===== config.mk =====
export PLATFORM = asap7
export DESIGN_NAME = if_fetch
export DESIGN_NICKNAME = d
export VERILOG_FILES = /design/src/rtl/cpu_defs.sv /design/src/rtl/fetch_fifo.sv /design/src/rtl/if_fetch.sv
export SDC_FILE = /design/constraint.sdc
export NUM_CORES = 1
export LEC_CHECK = 0
export ABC_AREA = 1
export BUFFER_PORTS_ARGS = -buffer_cell BUFx3_ASAP7_75t_R
export CAP_MARGIN = 10
export CORE_MARGIN = 1.2
export CORE_UTILIZATION = 62
export CORNER = BC
export DETAILED_ROUTE_END_ITERATION = 16
export GPL_TIMING_DRIVEN = 1
export PLACE_DENSITY = 0.86
export SYNTH_ARGS = -nofsm -noshare
export SYNTH_HDL_FRONTEND = slang
export SYNTH_SLANG_ARGS = --single-unit

===== constraint.sdc =====
# times in ps, capacitances in fF
create_clock -name clk -period 420 [get_ports clk]
set_input_delay 0 -clock clk [delete_from_list [all_inputs] [get_ports clk]]
set_output_delay 0 -clock clk [all_outputs]
set_load 3 [all_outputs]

===== src/rtl/cpu_defs.sv =====
`timescale 1ns/1ps
// Shared CPU constants and the fetch buffer entry layout.
// No logic; no latency; no backpressure.
// Imported by the fetch path and its buffer.
package cpu_defs;
  localparam int XLEN   = 32;
  localparam int INST_W = 32;

  localparam logic [XLEN-1:0] RESET_PC = 32'h9FC0_0000;
  localparam logic [XLEN-1:0] PC_STEP  = 32'd4;
  localparam logic [XLEN-1:0] PC_ALIGN = 32'hFFFF_FFFC;

  typedef struct packed {
    logic [XLEN-1:0]   pc;
    logic [INST_W-1:0] data;
  } fetch_entry_t;
endpackage


===== src/rtl/fetch_fifo.sv =====
`timescale 1ns/1ps
// Synchronous FIFO of {pc, data} fetch entries with a flush that beats push/pop.
// Latency: a push is visible at head the cycle after it is written.
// Backpressure: the caller keeps push off when full; head is all-zero when empty.
module fetch_fifo
  import cpu_defs::*;
#(
  parameter int DEPTH = 2
) (
  input  logic                       clk,
  input  logic                       rst_n,
  input  logic                       push,
  input  fetch_entry_t               push_dat,
  input  logic                       pop,
  input  logic                       flush,
  output logic [$clog2(DEPTH+1)-1:0] count,
  output fetch_entry_t               head
);
  localparam int CW = $clog2(DEPTH + 1);
  localparam int PW = (DEPTH > 1) ? $clog2(DEPTH) : 1;

  fetch_entry_t   mem [DEPTH];
  logic [PW-1:0]  rd_ptr, wr_ptr;
  logic           do_push, do_pop, empty, full;

  function automatic logic [PW-1:0] ptr_inc(input logic [PW-1:0] p);
    return (p == PW'(DEPTH - 1)) ? '0 : p + PW'(1);
  endfunction

  assign empty   = (count == '0);
  assign full    = (count == CW'(DEPTH));
  assign do_pop  = pop && !empty;
  // A full FIFO may still accept a push when the head leaves in the same cycle.
  assign do_push = push && (!full || do_pop);
  assign head    = empty ? '0 : mem[rd_ptr];

  always_ff @(posedge clk or negedge rst_n) begin
    if (!rst_n) begin
      count  <= '0;
      rd_ptr <= '0;
      wr_ptr <= '0;
    end else if (flush) begin
      count  <= '0;
      rd_ptr <= '0;
      wr_ptr <= '0;
    end else begin
      if (do_push) wr_ptr <= ptr_inc(wr_ptr);
      if (do_pop)  rd_ptr <= ptr_inc(rd_ptr);
      case ({do_push, do_pop})
        2'b10:   count <= count + CW'(1);
        2'b01:   count <= count - CW'(1);
        default: count <= count;
      endcase
    end
  end

  always_ff @(posedge clk) begin
    if (do_push && !flush) mem[wr_ptr] <= push_dat;
  end
endmodule


===== src/rtl/if_fetch.sv =====
`timescale 1ns/1ps
// Instruction-fetch initiator: issues im reads, buffers returns, hands words to decode.
// Latency: an issue in cycle N reaches inst_* in cycle N+2; one word per cycle steady state.
// Backpressure: issue is credit-limited by buffer space; inst_* hold while valid && !ready.
module if_fetch #(
  parameter logic [31:0] RESET_PC   = cpu_defs::RESET_PC,
  parameter int          FIFO_DEPTH = 2
) (
  input  logic        clk,
  input  logic        rst_n,
  output logic [31:0] im_addr,
  input  logic [31:0] im_data,
  input  logic        redirect_valid,
  input  logic [31:0] redirect_pc,
  output logic        inst_valid,
  input  logic        inst_ready,
  output logic [31:0] inst_pc,
  output logic [31:0] inst_data
);
  import cpu_defs::*;

  localparam int CW = $clog2(FIFO_DEPTH + 1);

  logic [XLEN-1:0] pc, inflight_pc, redirect_addr;
  logic            inflight_vld, pop, push, issue;
  logic [CW-1:0]   count;
  logic [CW:0]     occupancy;
  fetch_entry_t    head, push_dat;

  assign redirect_addr = redirect_pc & PC_ALIGN;
  assign pop           = inst_valid && inst_ready;

  // Credits: buffered words plus the word still in the im pipe, less the one leaving now.
  assign occupancy = {1'b0, count} + {{CW{1'b0}}, inflight_vld} - {{CW{1'b0}}, pop};
  assign issue     = !redirect_valid && (occupancy < (CW+1)'(FIFO_DEPTH));

  assign im_addr = redirect_valid ? redirect_addr : pc;

  // A returning word is stale once a redirect arrives, so it never enters the buffer.
  assign push          = inflight_vld && !redirect_valid;
  assign push_dat.pc   = inflight_pc;
  assign push_dat.data = im_data;

  always_ff @(posedge clk or negedge rst_n) begin
    if (!rst_n) begin
      pc           <= RESET_PC & PC_ALIGN;
      inflight_vld <= 1'b0;
      inflight_pc  <= '0;
    end else if (redirect_valid) begin
      pc           <= redirect_addr + PC_STEP;
      inflight_vld <= 1'b1;
      inflight_pc  <= redirect_addr;
    end else if (issue) begin
      pc           <= pc + PC_STEP;
      inflight_vld <= 1'b1;
      inflight_pc  <= pc;
    end else begin
      inflight_vld <= 1'b0;
    end
  end

  fetch_fifo #(
    .DEPTH (FIFO_DEPTH)
  ) u_fifo (
    .clk      (clk),
    .rst_n    (rst_n),
    .push     (push),
    .push_dat (push_dat),
    .pop      (pop),
    .flush    (redirect_valid),
    .count    (count),
    .head     (head)
  );

  assign inst_valid = (count != '0);
  assign inst_pc    = head.pc;
  assign inst_data  = head.data;
endmodule


==> metrics.cfg, run 1 <==
[sta]
slew_viol_final = 0
setup_viol = 0
post-route-period-util = 0.699
min_period_ps = 293
final.setup.tns_ps = 0
hold_ws_ps = 1.08
rsz0062_at_grt = false
fin_skew_ps = 5.54
hold_viol = 0
fin_ws_ps = 127
worstMarginPinSlew_ps = 240
slew_headroom = 0.251
clock.fmax_ghz = 3.41

[worst_setup_path]
crit_arrival_ps = 343
worstSetupPathType = reg2reg
required_ps = 470
cp-end-kind = register
rrSetupSlack_ps = 127
regToRegEndpoint = pc[19]$_DFFE_PN0P_
reg2reg_depth = 9
crit_fanout = 48
reg2reg_from = u_fifo.count[0]$_DFFE_PN0P_
critPathLaunchType = register

[floorplanning]
coreArea_sq_um = 240
fp-row-count = 57
die_w_um = 18.1
ioPinCount = 165
start_util = 0.634
fp.dieH_um = 18.1
die_area_sq_um = 326

[routing]
drc_errors = 0
vias = 11800
avgRoutedWirePerCell_um = 1.93
ant_nets = 0
first_pass_iters = 6
via_per_inst = 6.69
dr.first_iter.drc_count = 262
wl_mm = 3.41

[logic_synthesis]
yosys_warnings = 1
synth.area.top_cells = DFFHQNx1 24%, DFFASRHQNx1 16%, NOR2x1 14%
yosys.area.top_type = DFFHQNx1
synth_cell_type_count = 31
ys_ff_latch = 189
avgSynthCellArea_sq_um = 0.130
yosys.area.top_type_share = 0.238
synthArstFlopShare = 0.344
syn_area_sq_um = 152
ys_seq_area_frac = 0.399
ys.flop_type = DFFHQNx1
synthCells = 1175

[final_layout]
nets = 1712
syn2layout_area_growth_pct = 28.5
post-route-util = 0.814
drive_gt1_frac = 0.374
n_antenna_cell = 0

[place]
portBuffers = 158
place_congestion = 0.521
dp_hpwl_mm = 2.08
preCtsSetupSlack_ps = 142

[global_route]
grt_max_degree = 73
grt_overflow_total = 0
grt_pass1_wl_mm = 5.50
grt_pass1_vias = 11200
grt.total_usage = 0.127

[pwr]
irDropWorstVdd_mv = 8.59
p_leak_nw = 106
power_density_mw_per_mm2 = 18900

[clock_tree]
cts_root_buffer = BUFx4
clk_latency_ps = 64
htree_num_levels = 4
clock_path_buffers = 2
clk_pin_slew_worst_paths_ps = 17
clkSinkCount = 189
numCtsBuffers = 17
cts_tree = done

[run_status]
outcome = finished clean

[run]
cap_violations = 0

[hold_path]
hp-class = in2async

[stage by stage]
stage                     std cells  total power [W]  instance area, sq um
final                          1770          0.00370                   196
after global routing           1770          0.00380                   196
after CTS                      1770          0.00367                   196
after detailed placement       1451          0.00293                   168
after global placement         1451          0.00291                   168
after floorplan                1242          0.00260                   155
[cells in the mapped netlist, drive strengths merged, types with 10 or more instances]
cell type	n
NAND2	158
BUF	79
AO21	126
NAND3	10
OAI21	45
AND2	15
INV	87
DFFHQN	124
DFFASRHQN	65
AOI21	63
AO22	43
OA21	79
NOR2	253
[routing by layer]
metal / part of all wire / up-vias / GRT usage / routed length [um]
M7: 0 / - / 0 / 0
M6: 0 / 0 / 0 / 0
M5: 0.020 / 0 / 0.0198 / 67
M4: 0.11 / 82 / 0.0286 / 364
M3: 0.52 / 772 / 0.275 / 1760
M2: 0.36 / 6335 / 0.293 / 1220
M1: - / 4660 / - / -
[flip-flops by register name (all words and copies together), names as in the netlist]
register / cells
inflight_pc: 30
inflight_vld: 1
pc: 30
u_fifo.count: 2
u_fifo.mem: 124
u_fifo.rd_ptr: 1
u_fifo.wr_ptr: 1
[final cells by class]
| type | instances | area, sq um |
|---|---|---|
| Clock inverter | 11 | 2.27 |
| Tap cell | 114 | 3.32 |
| Inverter | 87 | 3.83 |
| Timing Repair Buffer | 462 | 36.5 |
| Sequential cell | 189 | 60.8 |
| Fill cell | 1096 | 44.6 |
| Multi-Input combinational cell | 818 | 81.1 |
| Tie cell | 69 | 3.02 |
| Clock buffer | 20 | 4.68 |
[cell usage in the layout, fill, tap and decap left out, drive strengths merged]
cell type and instances:
BUF 482, NOR2 253, NAND2 158, AO21 126
DFFHQN 124, INV 93, OA21 79, DFFASRHQN 65
TIEHI 65, AOI21 63, OAI21 45, AO22 43
AND2 15, NAND3 10, XOR2 9, NOR3 6
CKINVDC 5, OR2 4, TIELO 4, OAI22 2
AND3 1, OR4 1, AOI22 1, XNOR2 1
AO32 1
[logic make-up after synthesis]
group | share of synthesized area
other | 0.000575
xor gates and xnor gates | 0.0107
and+or+nand+nor | 0.272
AOI/OAI and AO/OA | 0.249
buffers and inverters | 0.0682
DFF | 0.399
[worst max-delay path: stages (launching register included)]
cell and delay, ps:
DFFASRHQNx1 53, INVx1 19, AND3x1 22, NOR2x1 15, NOR2x2 11, BUFx3 41, NOR2x1 23, NAND2x1 19
XOR2x1 17, BUFx2 15
[worst max path at each step]
stage                           startpoint                           to  slack, ps
5_1_grt        u_fifo.count[0]$_DFFE_PN0P_                   inst_pc[2]        142
3_5_place_dp                redirect_valid  u_fifo.mem[0][52]$_DFFE_PP_        142
6_report       u_fifo.count[0]$_DFFE_PN0P_           pc[19]$_DFFE_PN0P_        127
3_3_place_gp                redirect_valid  u_fifo.mem[0][44]$_DFFE_PP_        146
4_1_cts        u_fifo.count[0]$_DFFE_PN0P_                  inst_pc[14]        151
2_1_floorplan  u_fifo.count[1]$_DFFE_PN0P_  u_fifo.mem[0][42]$_DFFE_PP_        200
[where the power goes]
part / switching (W) / internal, W
clock network: 0.000291 / 0.000344
logic: 0.000852 / 0.000825
registers: 0.000218 / 0.00117
total: 0.00136 / 0.00234
[repair_timing]
item                                   in CTS  in global routing
gates resized for setup                     0                  0
hold buffers                              288                  0
endpoints found under the hold margin     193                  0
setup buffers                               0                  0
Note: power is estimated with default switching activity, not from simulation.
==> inputs of run 2 (changes only) <==
--- a/config.mk
+++ b/config.mk
@@ -9,11 +9,11 @@
 export BUFFER_PORTS_ARGS = -buffer_cell BUFx3_ASAP7_75t_R
 export CAP_MARGIN = 10
 export CORE_MARGIN = 1.2
-export CORE_UTILIZATION = 62
+export CORE_UTILIZATION = 53
 export CORNER = BC
 export DETAILED_ROUTE_END_ITERATION = 16
 export GPL_TIMING_DRIVEN = 1
-export PLACE_DENSITY = 0.86
+export PLACE_DENSITY = 0.79
 export SYNTH_ARGS = -nofsm -noshare
 export SYNTH_HDL_FRONTEND = slang
 export SYNTH_SLANG_ARGS = --single-unit
==> constraint.sdc (replaced) <==
# times in ps, capacitances in fF
create_clock -name clk -period 254 [get_ports clk]
set_input_delay 0 -clock clk [delete_from_list [all_inputs] [get_ports clk]]
set_output_delay 0 -clock clk [all_outputs]
set_load 3 [all_outputs]
==> run 2 against run 1 <==
  * Total power increased by 64%
  * Clock skew rose by 1.6 ps
  * Sequential power is 65% higher
==> metrics.cfg, run 2 (synthesis gave the netlist of run 1 again) <==
[routing]
via_per_inst = 6.54  ; was 6.69
avgRoutedWirePerCell_um = 1.92  ; was 1.93 um
dr.first_iter.drc_count = 226  ; was 262
ant_nets = 0  ; unchanged
wl_mm = 3.50  ; was 3.41 mm
vias = 11900  ; was 11.8k
route.m3.wl_mm = 1.81  ; was 1.76 mm
wirelength_m2_mm = 1.27  ; was 1.22 mm
drc_errors = 0  ; unchanged
wl_m4_um = 347  ; was 364 um
first_pass_iters = 3  ; was 6

[final_layout]
n_antenna_cell = 0  ; unchanged
largest_reg_flops = 124  ; unchanged
top_register = u_fifo.mem  ; unchanged
final_common_cell = BUFx2  ; unchanged
post-route-util = 0.702  ; was 0.814
drive_gt1_frac = 0.391  ; was 0.374
nets = 1752  ; was 1712
fin_cells = 1821  ; was 1770
fill_cells = 1393  ; was 1096
stdcell_area_sq_um = 199  ; was 196 sq um
final_cell_mix = 302 x BUFx2, 247 x NOR2x1, 184 x BUFx3  ; was 288 x BUFx2, 248 x NOR2x1, 169 x BUFx3
reg.largest.list = u_fifo.mem x124, inflight_pc x30, pc x30  ; unchanged
syn2layout_area_growth_pct = 30.5  ; was 28.5%

[clock_tree]
clk_latency_ps = 66  ; was 64 ps
cts_root_buffer = BUFx4  ; unchanged
htree_num_levels = 4  ; unchanged
cts_tree = done  ; unchanged
clock_path_buffers = 2  ; unchanged
clk_pin_slew_worst_paths_ps = 14  ; was 17 ps
clkSinkCount = 189  ; unchanged
numCtsBuffers = 17  ; unchanged

[place]
dp_hpwl_mm = 2.23  ; was 2.08 mm
postPlaceCellArea_sq_um = 170  ; was 168 sq um
placed_cells = 1483  ; was 1451
portBuffers = 158  ; unchanged
place_congestion = 0.539  ; was 0.521

[floorplanning]
fp-row-count = 62  ; was 57
coreArea_sq_um = 283  ; was 240 sq um
fp.dieH_um = 19.3  ; was 18.1 um
ioPinCount = 165  ; unchanged
die_w_um = 19.3  ; was 18.1 um
start_util = 0.538  ; was 0.634
die_area_sq_um = 374  ; was 326 sq um

[run_status]
outcome = finished clean  ; unchanged

[sta]
hold_viol = 0  ; unchanged
slew_headroom = 0.560  ; was 0.251
clock.fmax_ghz = 4.15
min_period_ps = 241
setup_viol = 0  ; unchanged
fin_skew_ps = 7.17  ; was 5.54 ps
final.setup.tns_ps = 0  ; unchanged
worstMarginPinSlew_ps = 141  ; was 240 ps
rsz0062_at_grt = false  ; unchanged
hold_ws_ps = 0.360  ; was 1.08 ps
slew_viol_final = 0  ; unchanged
post-route-period-util = 0.948

[pwr]
power_frac_comb = 0.465  ; was 0.453
p_leak_nw = 108  ; was 106 nW
seq_power_share = 0.378  ; was 0.375
internal_power_w = 0.00381  ; was 0.00234 W
p_clk_frac = 0.157  ; was 0.172
switching_share = 0.371  ; was 0.368
irDropWorstVdd_mv = 10.9  ; was 8.59 mV
p_switching_w = 0.00225  ; was 0.00136 W
power_density_mw_per_mm2 = 30500  ; was 18900 mW/mm^2

[worst_setup_path]
reg2reg_from = u_fifo.count[0]$_DFFE_PN0P_  ; unchanged
cp-startpoint = u_fifo.count[0]$_DFFE_PN0P_  ; unchanged
worstSetupPathType = reg2out  ; was reg2reg
critPathLaunchType = register  ; unchanged
required_ps = 254  ; was 470 ps
cp-end-kind = output pin  ; was register
crit_arrival_ps = 241  ; was 343 ps
crit_fanout = 25  ; was 48

[global_route]
grt_overflow_total = 0  ; unchanged
grt_pass1_vias = 11300  ; was 11.2k
grt_max_degree = 49  ; was 73
grt.total_usage = 0.115  ; was 0.127
grt_pass1_wl_mm = 5.57  ; was 5.50 mm

[run]
cap_violations = 0  ; unchanged

[hold_path]
hp-class = in2async  ; unchanged

-- run 2: metal layers --
layer  vias up  global-route usage  part of all wire
M1        4741                   -                 -
M2        6405               0.260              0.36
M3         681               0.248              0.52
M4          90              0.0296             0.099
M5           0              0.0210             0.022
M6           0                   0                 0
M7           -                   0                 0
-- run 2: final timing paths --
path	cells past startpoint	to	slack (ps)
worst min register to register	1	pc[6]$_DFFE_PN0P_	44
worst max register to register	10	pc[19]$_DFFE_PN0P_	18
worst max-delay path	6	inst_pc[20]	13
max in group asynchronous	5	pc[31]$_DFFE_PN1P_	185
worst min-delay path	6	inflight_pc[28]$_DFFE_PN0P_	0.4
min in group clk	8	pc[6]$_DFFE_PN0P_	2
-- run 2: power by group through the flow --
stage	Clock (W)	Sequential (W)	Combinational (W)
after floorplan	0	0.00228	0.00202
after global placement	0	0.00232	0.00253
after detailed placement	0	0.00232	0.00255
after CTS	0.000958	0.00229	0.00278
after global routing	0.000990	0.00232	0.00294
final	0.000952	0.00229	0.00282
-- run 2: per-stage QoR --
step,setup slack (ps),power (W)
CTS,3.64,0.00603
detailed placement,27.3,0.00487
global placement,29.6,0.00485
global route,1.18,0.00625
floorplan,34.2,0.00430
finish,13.1,0.00606
-- run 2: what timing repair did --
item                                   4_1_cts  5_1_grt
setup endpoints to repair                   19       22
endpoints found under the hold margin      180        0
pin swaps                                    0        0
setup buffers                                3        1
gates resized for setup                      4        7
hold buffers                               302        0
-- run 2: area by class of cell --
type | count | area [sq um] | area share
Sequential cell | 189 | 60.8 | 0.306
Multi-Input combinational cell | 818 | 81.2 | 0.409
Tap cell | 124 | 3.62 | 0.0182
Clock buffer | 20 | 4.04 | 0.0203
Clock inverter | 12 | 1.66 | 0.00837
Inverter | 87 | 3.85 | 0.0194
Timing Repair Buffer | 502 | 40.4 | 0.204
Tie cell | 69 | 3.02 | 0.0152
-- run 2: critical path, cell delays in order, from the launching register on --
cell and delay [ps]:
DFFASRHQNx1 48, BUFx5 29, NAND2x1 17, BUFx4f 26, OA21x2 20, OA21x2 16, BUFx3 15
==> inputs of run 3 (changes only) <==
--- a/config.mk
+++ b/config.mk
@@ -7,13 +7,12 @@
 export LEC_CHECK = 0
 export ABC_AREA = 1
 export BUFFER_PORTS_ARGS = -buffer_cell BUFx3_ASAP7_75t_R
-export CAP_MARGIN = 10
 export CORE_MARGIN = 1.2
-export CORE_UTILIZATION = 53
+export CORE_UTILIZATION = 62
 export CORNER = BC
 export DETAILED_ROUTE_END_ITERATION = 16
 export GPL_TIMING_DRIVEN = 1
-export PLACE_DENSITY = 0.79
+export PLACE_DENSITY = 0.86
 export SYNTH_ARGS = -nofsm -noshare
 export SYNTH_HDL_FRONTEND = slang
 export SYNTH_SLANG_ARGS = --single-unit
==> constraint.sdc (replaced) <==
# times in ps, capacitances in fF
create_clock -name clk -period 280 [get_ports clk]
set_input_delay 0 -clock clk [delete_from_list [all_inputs] [get_ports clk]]
set_output_delay 0 -clock clk [all_outputs]
set_load 3 [all_outputs]
==> run 3 against run 2 <==
  * Core utilization increased by 12 points
  * Sequential share of layout area increased by 0.070 points
  * Clock-buffer cell count decreased by 1
  * Critical endpoint is now inst_pc[14]
==> metrics.cfg, run 3 (synthesis gave the netlist of run 1 again) <==
[run_status]
outcome = finished clean  ; unchanged

[floorplanning]
die_area_sq_um = 326  ; was 374 sq um
coreArea_sq_um = 240  ; was 283 sq um
start_util = 0.634  ; was 0.538
die_w_um = 18.1  ; was 19.3 um
ioPinCount = 165  ; unchanged
fp.dieH_um = 18.1  ; was 19.3 um
fp-row-count = 57  ; was 62

[place]
place_congestion = 0.538  ; was 0.539
postPlaceCellArea_sq_um = 170  ; about the same
dp_hpwl_mm = 2.15  ; was 2.23 mm
portBuffers = 158  ; unchanged

[sta]
setup_viol = 0  ; unchanged
final.setup.tns_ps = 0  ; unchanged
slew_headroom = 0.197  ; was 0.560
rsz0062_at_grt = false  ; unchanged
hold_viol = 0  ; unchanged
clock.fmax_ghz = 3.82
slew_viol_final = 0  ; unchanged
fin_skew_ps = 6.78  ; was 7.17 ps
min_period_ps = 262
worstMarginPinSlew_ps = 257  ; was 141 ps
hold_ws_ps = 2.11  ; was 0.360 ps
post-route-period-util = 0.934

[worst_setup_path]
crit_arrival_ps = 262  ; was 241 ps
crit_fanout = 45  ; was 25
required_ps = 280  ; was 254 ps
rrSetupSlack_ps = 29  ; was 18 ps
worstSetupPathType = reg2out  ; unchanged
reg2reg_depth = 9  ; was 10
critPathLaunchType = register  ; unchanged
reg2reg_from = u_fifo.count[0]$_DFFE_PN0P_  ; unchanged
regToRegEndpoint = pc[19]$_DFFE_PN0P_  ; unchanged
cp-end-kind = output pin  ; unchanged

[global_route]
grt_pass1_vias = 11600  ; was 11.3k
grt_max_degree = 65  ; was 49
grtUsagem2 = 0.291  ; was 0.260
busiest_layer = M2  ; unchanged
m4_usage = 0.0363  ; was 0.0296
grt_pass1_wl_mm = 5.69  ; was 5.57 mm
globalRoutem3Util = 0.291  ; was 0.248
grt.total_usage = 0.133  ; was 0.115
grt_overflow_total = 0  ; unchanged

[final_layout]
largest_reg_flops = 124  ; unchanged
final_cell_mix = 301 x BUFx2, 248 x NOR2x1, 177 x BUFx3  ; was 302 x BUFx2, 247 x NOR2x1, 184 x BUFx3
nets = 1743  ; was 1752
top_register = u_fifo.mem  ; unchanged
reg.largest.list = u_fifo.mem x124, inflight_pc x30, pc x30  ; unchanged
post-route-util = 0.825  ; was 0.702
stdcell_area_sq_um = 198  ; was 199 sq um
drive_gt1_frac = 0.386  ; was 0.391
n_antenna_cell = 0  ; unchanged
syn2layout_area_growth_pct = 30.2  ; was 30.5%
final_common_cell = BUFx2  ; unchanged

[hold_path]
whs_endpoint = inflight_pc[28]$_DFFE_PN0P_
holdPathStages = 6
hp-class = in2reg  ; was in2async
hold_start = redirect_pc[28]

[routing]
via_per_inst = 6.70  ; was 6.54
dr.first_iter.drc_count = 191  ; was 226
vias = 12100  ; was 11.9k
avgRoutedWirePerCell_um = 1.97  ; was 1.92 um
first_pass_iters = 3  ; unchanged
wl_mm = 3.54  ; was 3.50 mm
ant_nets = 0  ; unchanged
drc_errors = 0  ; unchanged

[clock_tree]
clk_pin_slew_worst_paths_ps = 14  ; about the same
cts_root_buffer = BUFx4  ; unchanged
post-cts-setup-buffer-count = 0  ; was 3
clkSinkCount = 189  ; unchanged
clk_latency_ps = 65  ; was 66 ps
cts_tree = done  ; unchanged
cts_hold_buf = 300  ; was 302
clock_path_buffers = 2  ; unchanged
htree_num_levels = 4  ; unchanged
cts-resized-gates = 0  ; was 4
numCtsBuffers = 17  ; unchanged

[pwr]
power_density_mw_per_mm2 = 27800  ; was 30500 mW/mm^2
irDropWorstVdd_mv = 12.9  ; was 10.9 mV
p_leak_nw = 108  ; about the same
total_power_w = 0.00550  ; was 0.00606 W

[run]
cap_violations = 0  ; unchanged

[run 3: cell types whose count changed in the layout (fill, tap and decap cells not counted), sizes merged]
cell,change
BUF,-10
CKINVDC,+3
INV,-2
[run 3: area by class of cell]
type / count / area (sq um)
multi-input combinational: 818 / 81.1
sequential: 189 / 60.8
fill: 1011 / 42.0
timing repair buffer: 493 / 39.6
clock buffer: 19 / 3.92
inverter: 87 / 3.83
tap: 114 / 3.32
tie: 69 / 3.02
clock inverter: 13 / 2.52
[run 3: metal layers]
layer | up-vias | wire length [um]
M3 | 841 | 1850
M6 | 0 | 0
M1 | 4723 | -
M2 | 6423 | 1200
M7 | - | 0
M5 | 0 | 71
M4 | 85 | 419
[run 3: power by group]
group	total [W]	switching, W	internal (W)
sequential	0.00208	0.000329	0.00175
combinational	0.00254	0.00129	0.00126
clock	0.000873	0.000438	0.000435
[run 3: worst max path at each step]
stage / start / endpoint / slack (ps) / depth (start not counted)
2_1_floorplan: u_fifo.count[1]$_DFFE_PN0P_ / u_fifo.mem[0][42]$_DFFE_PP_ / 60 / 9
3_3_place_gp: redirect_valid / pc[27]$_DFFE_PN1P_ / 52 / 11
3_5_place_dp: redirect_valid / pc[31]$_DFFE_PN1P_ / 48 / 12
4_1_cts: u_fifo.count[1]$_DFFE_PN0P_ / inst_pc[12] / 21 / 6
5_1_grt: u_fifo.count[1]$_DFFE_PN0P_ / inst_pc[14] / 7 / 6
6_report: u_fifo.count[1]$_DFFE_PN0P_ / inst_pc[14] / 18 / 6
[run 3: per-stage QoR]
stage | instances | worst slack, ps
after global routing | 1802 | 7.32
final | 1802 | 18.4
after global placement | 1469 | 51.6
after floorplan | 1242 | 60.2
after CTS | 1801 | 20.7
after detailed placement | 1469 | 47.8
[run 3: worst max-delay path, stage by stage, from the launching register on]
cell	delay [ps]
DFFASRHQNx1	44
BUFx3	38
NAND2x1	25
BUFx3	31
OA21x2	21
OA21x2	17
BUFx3	15
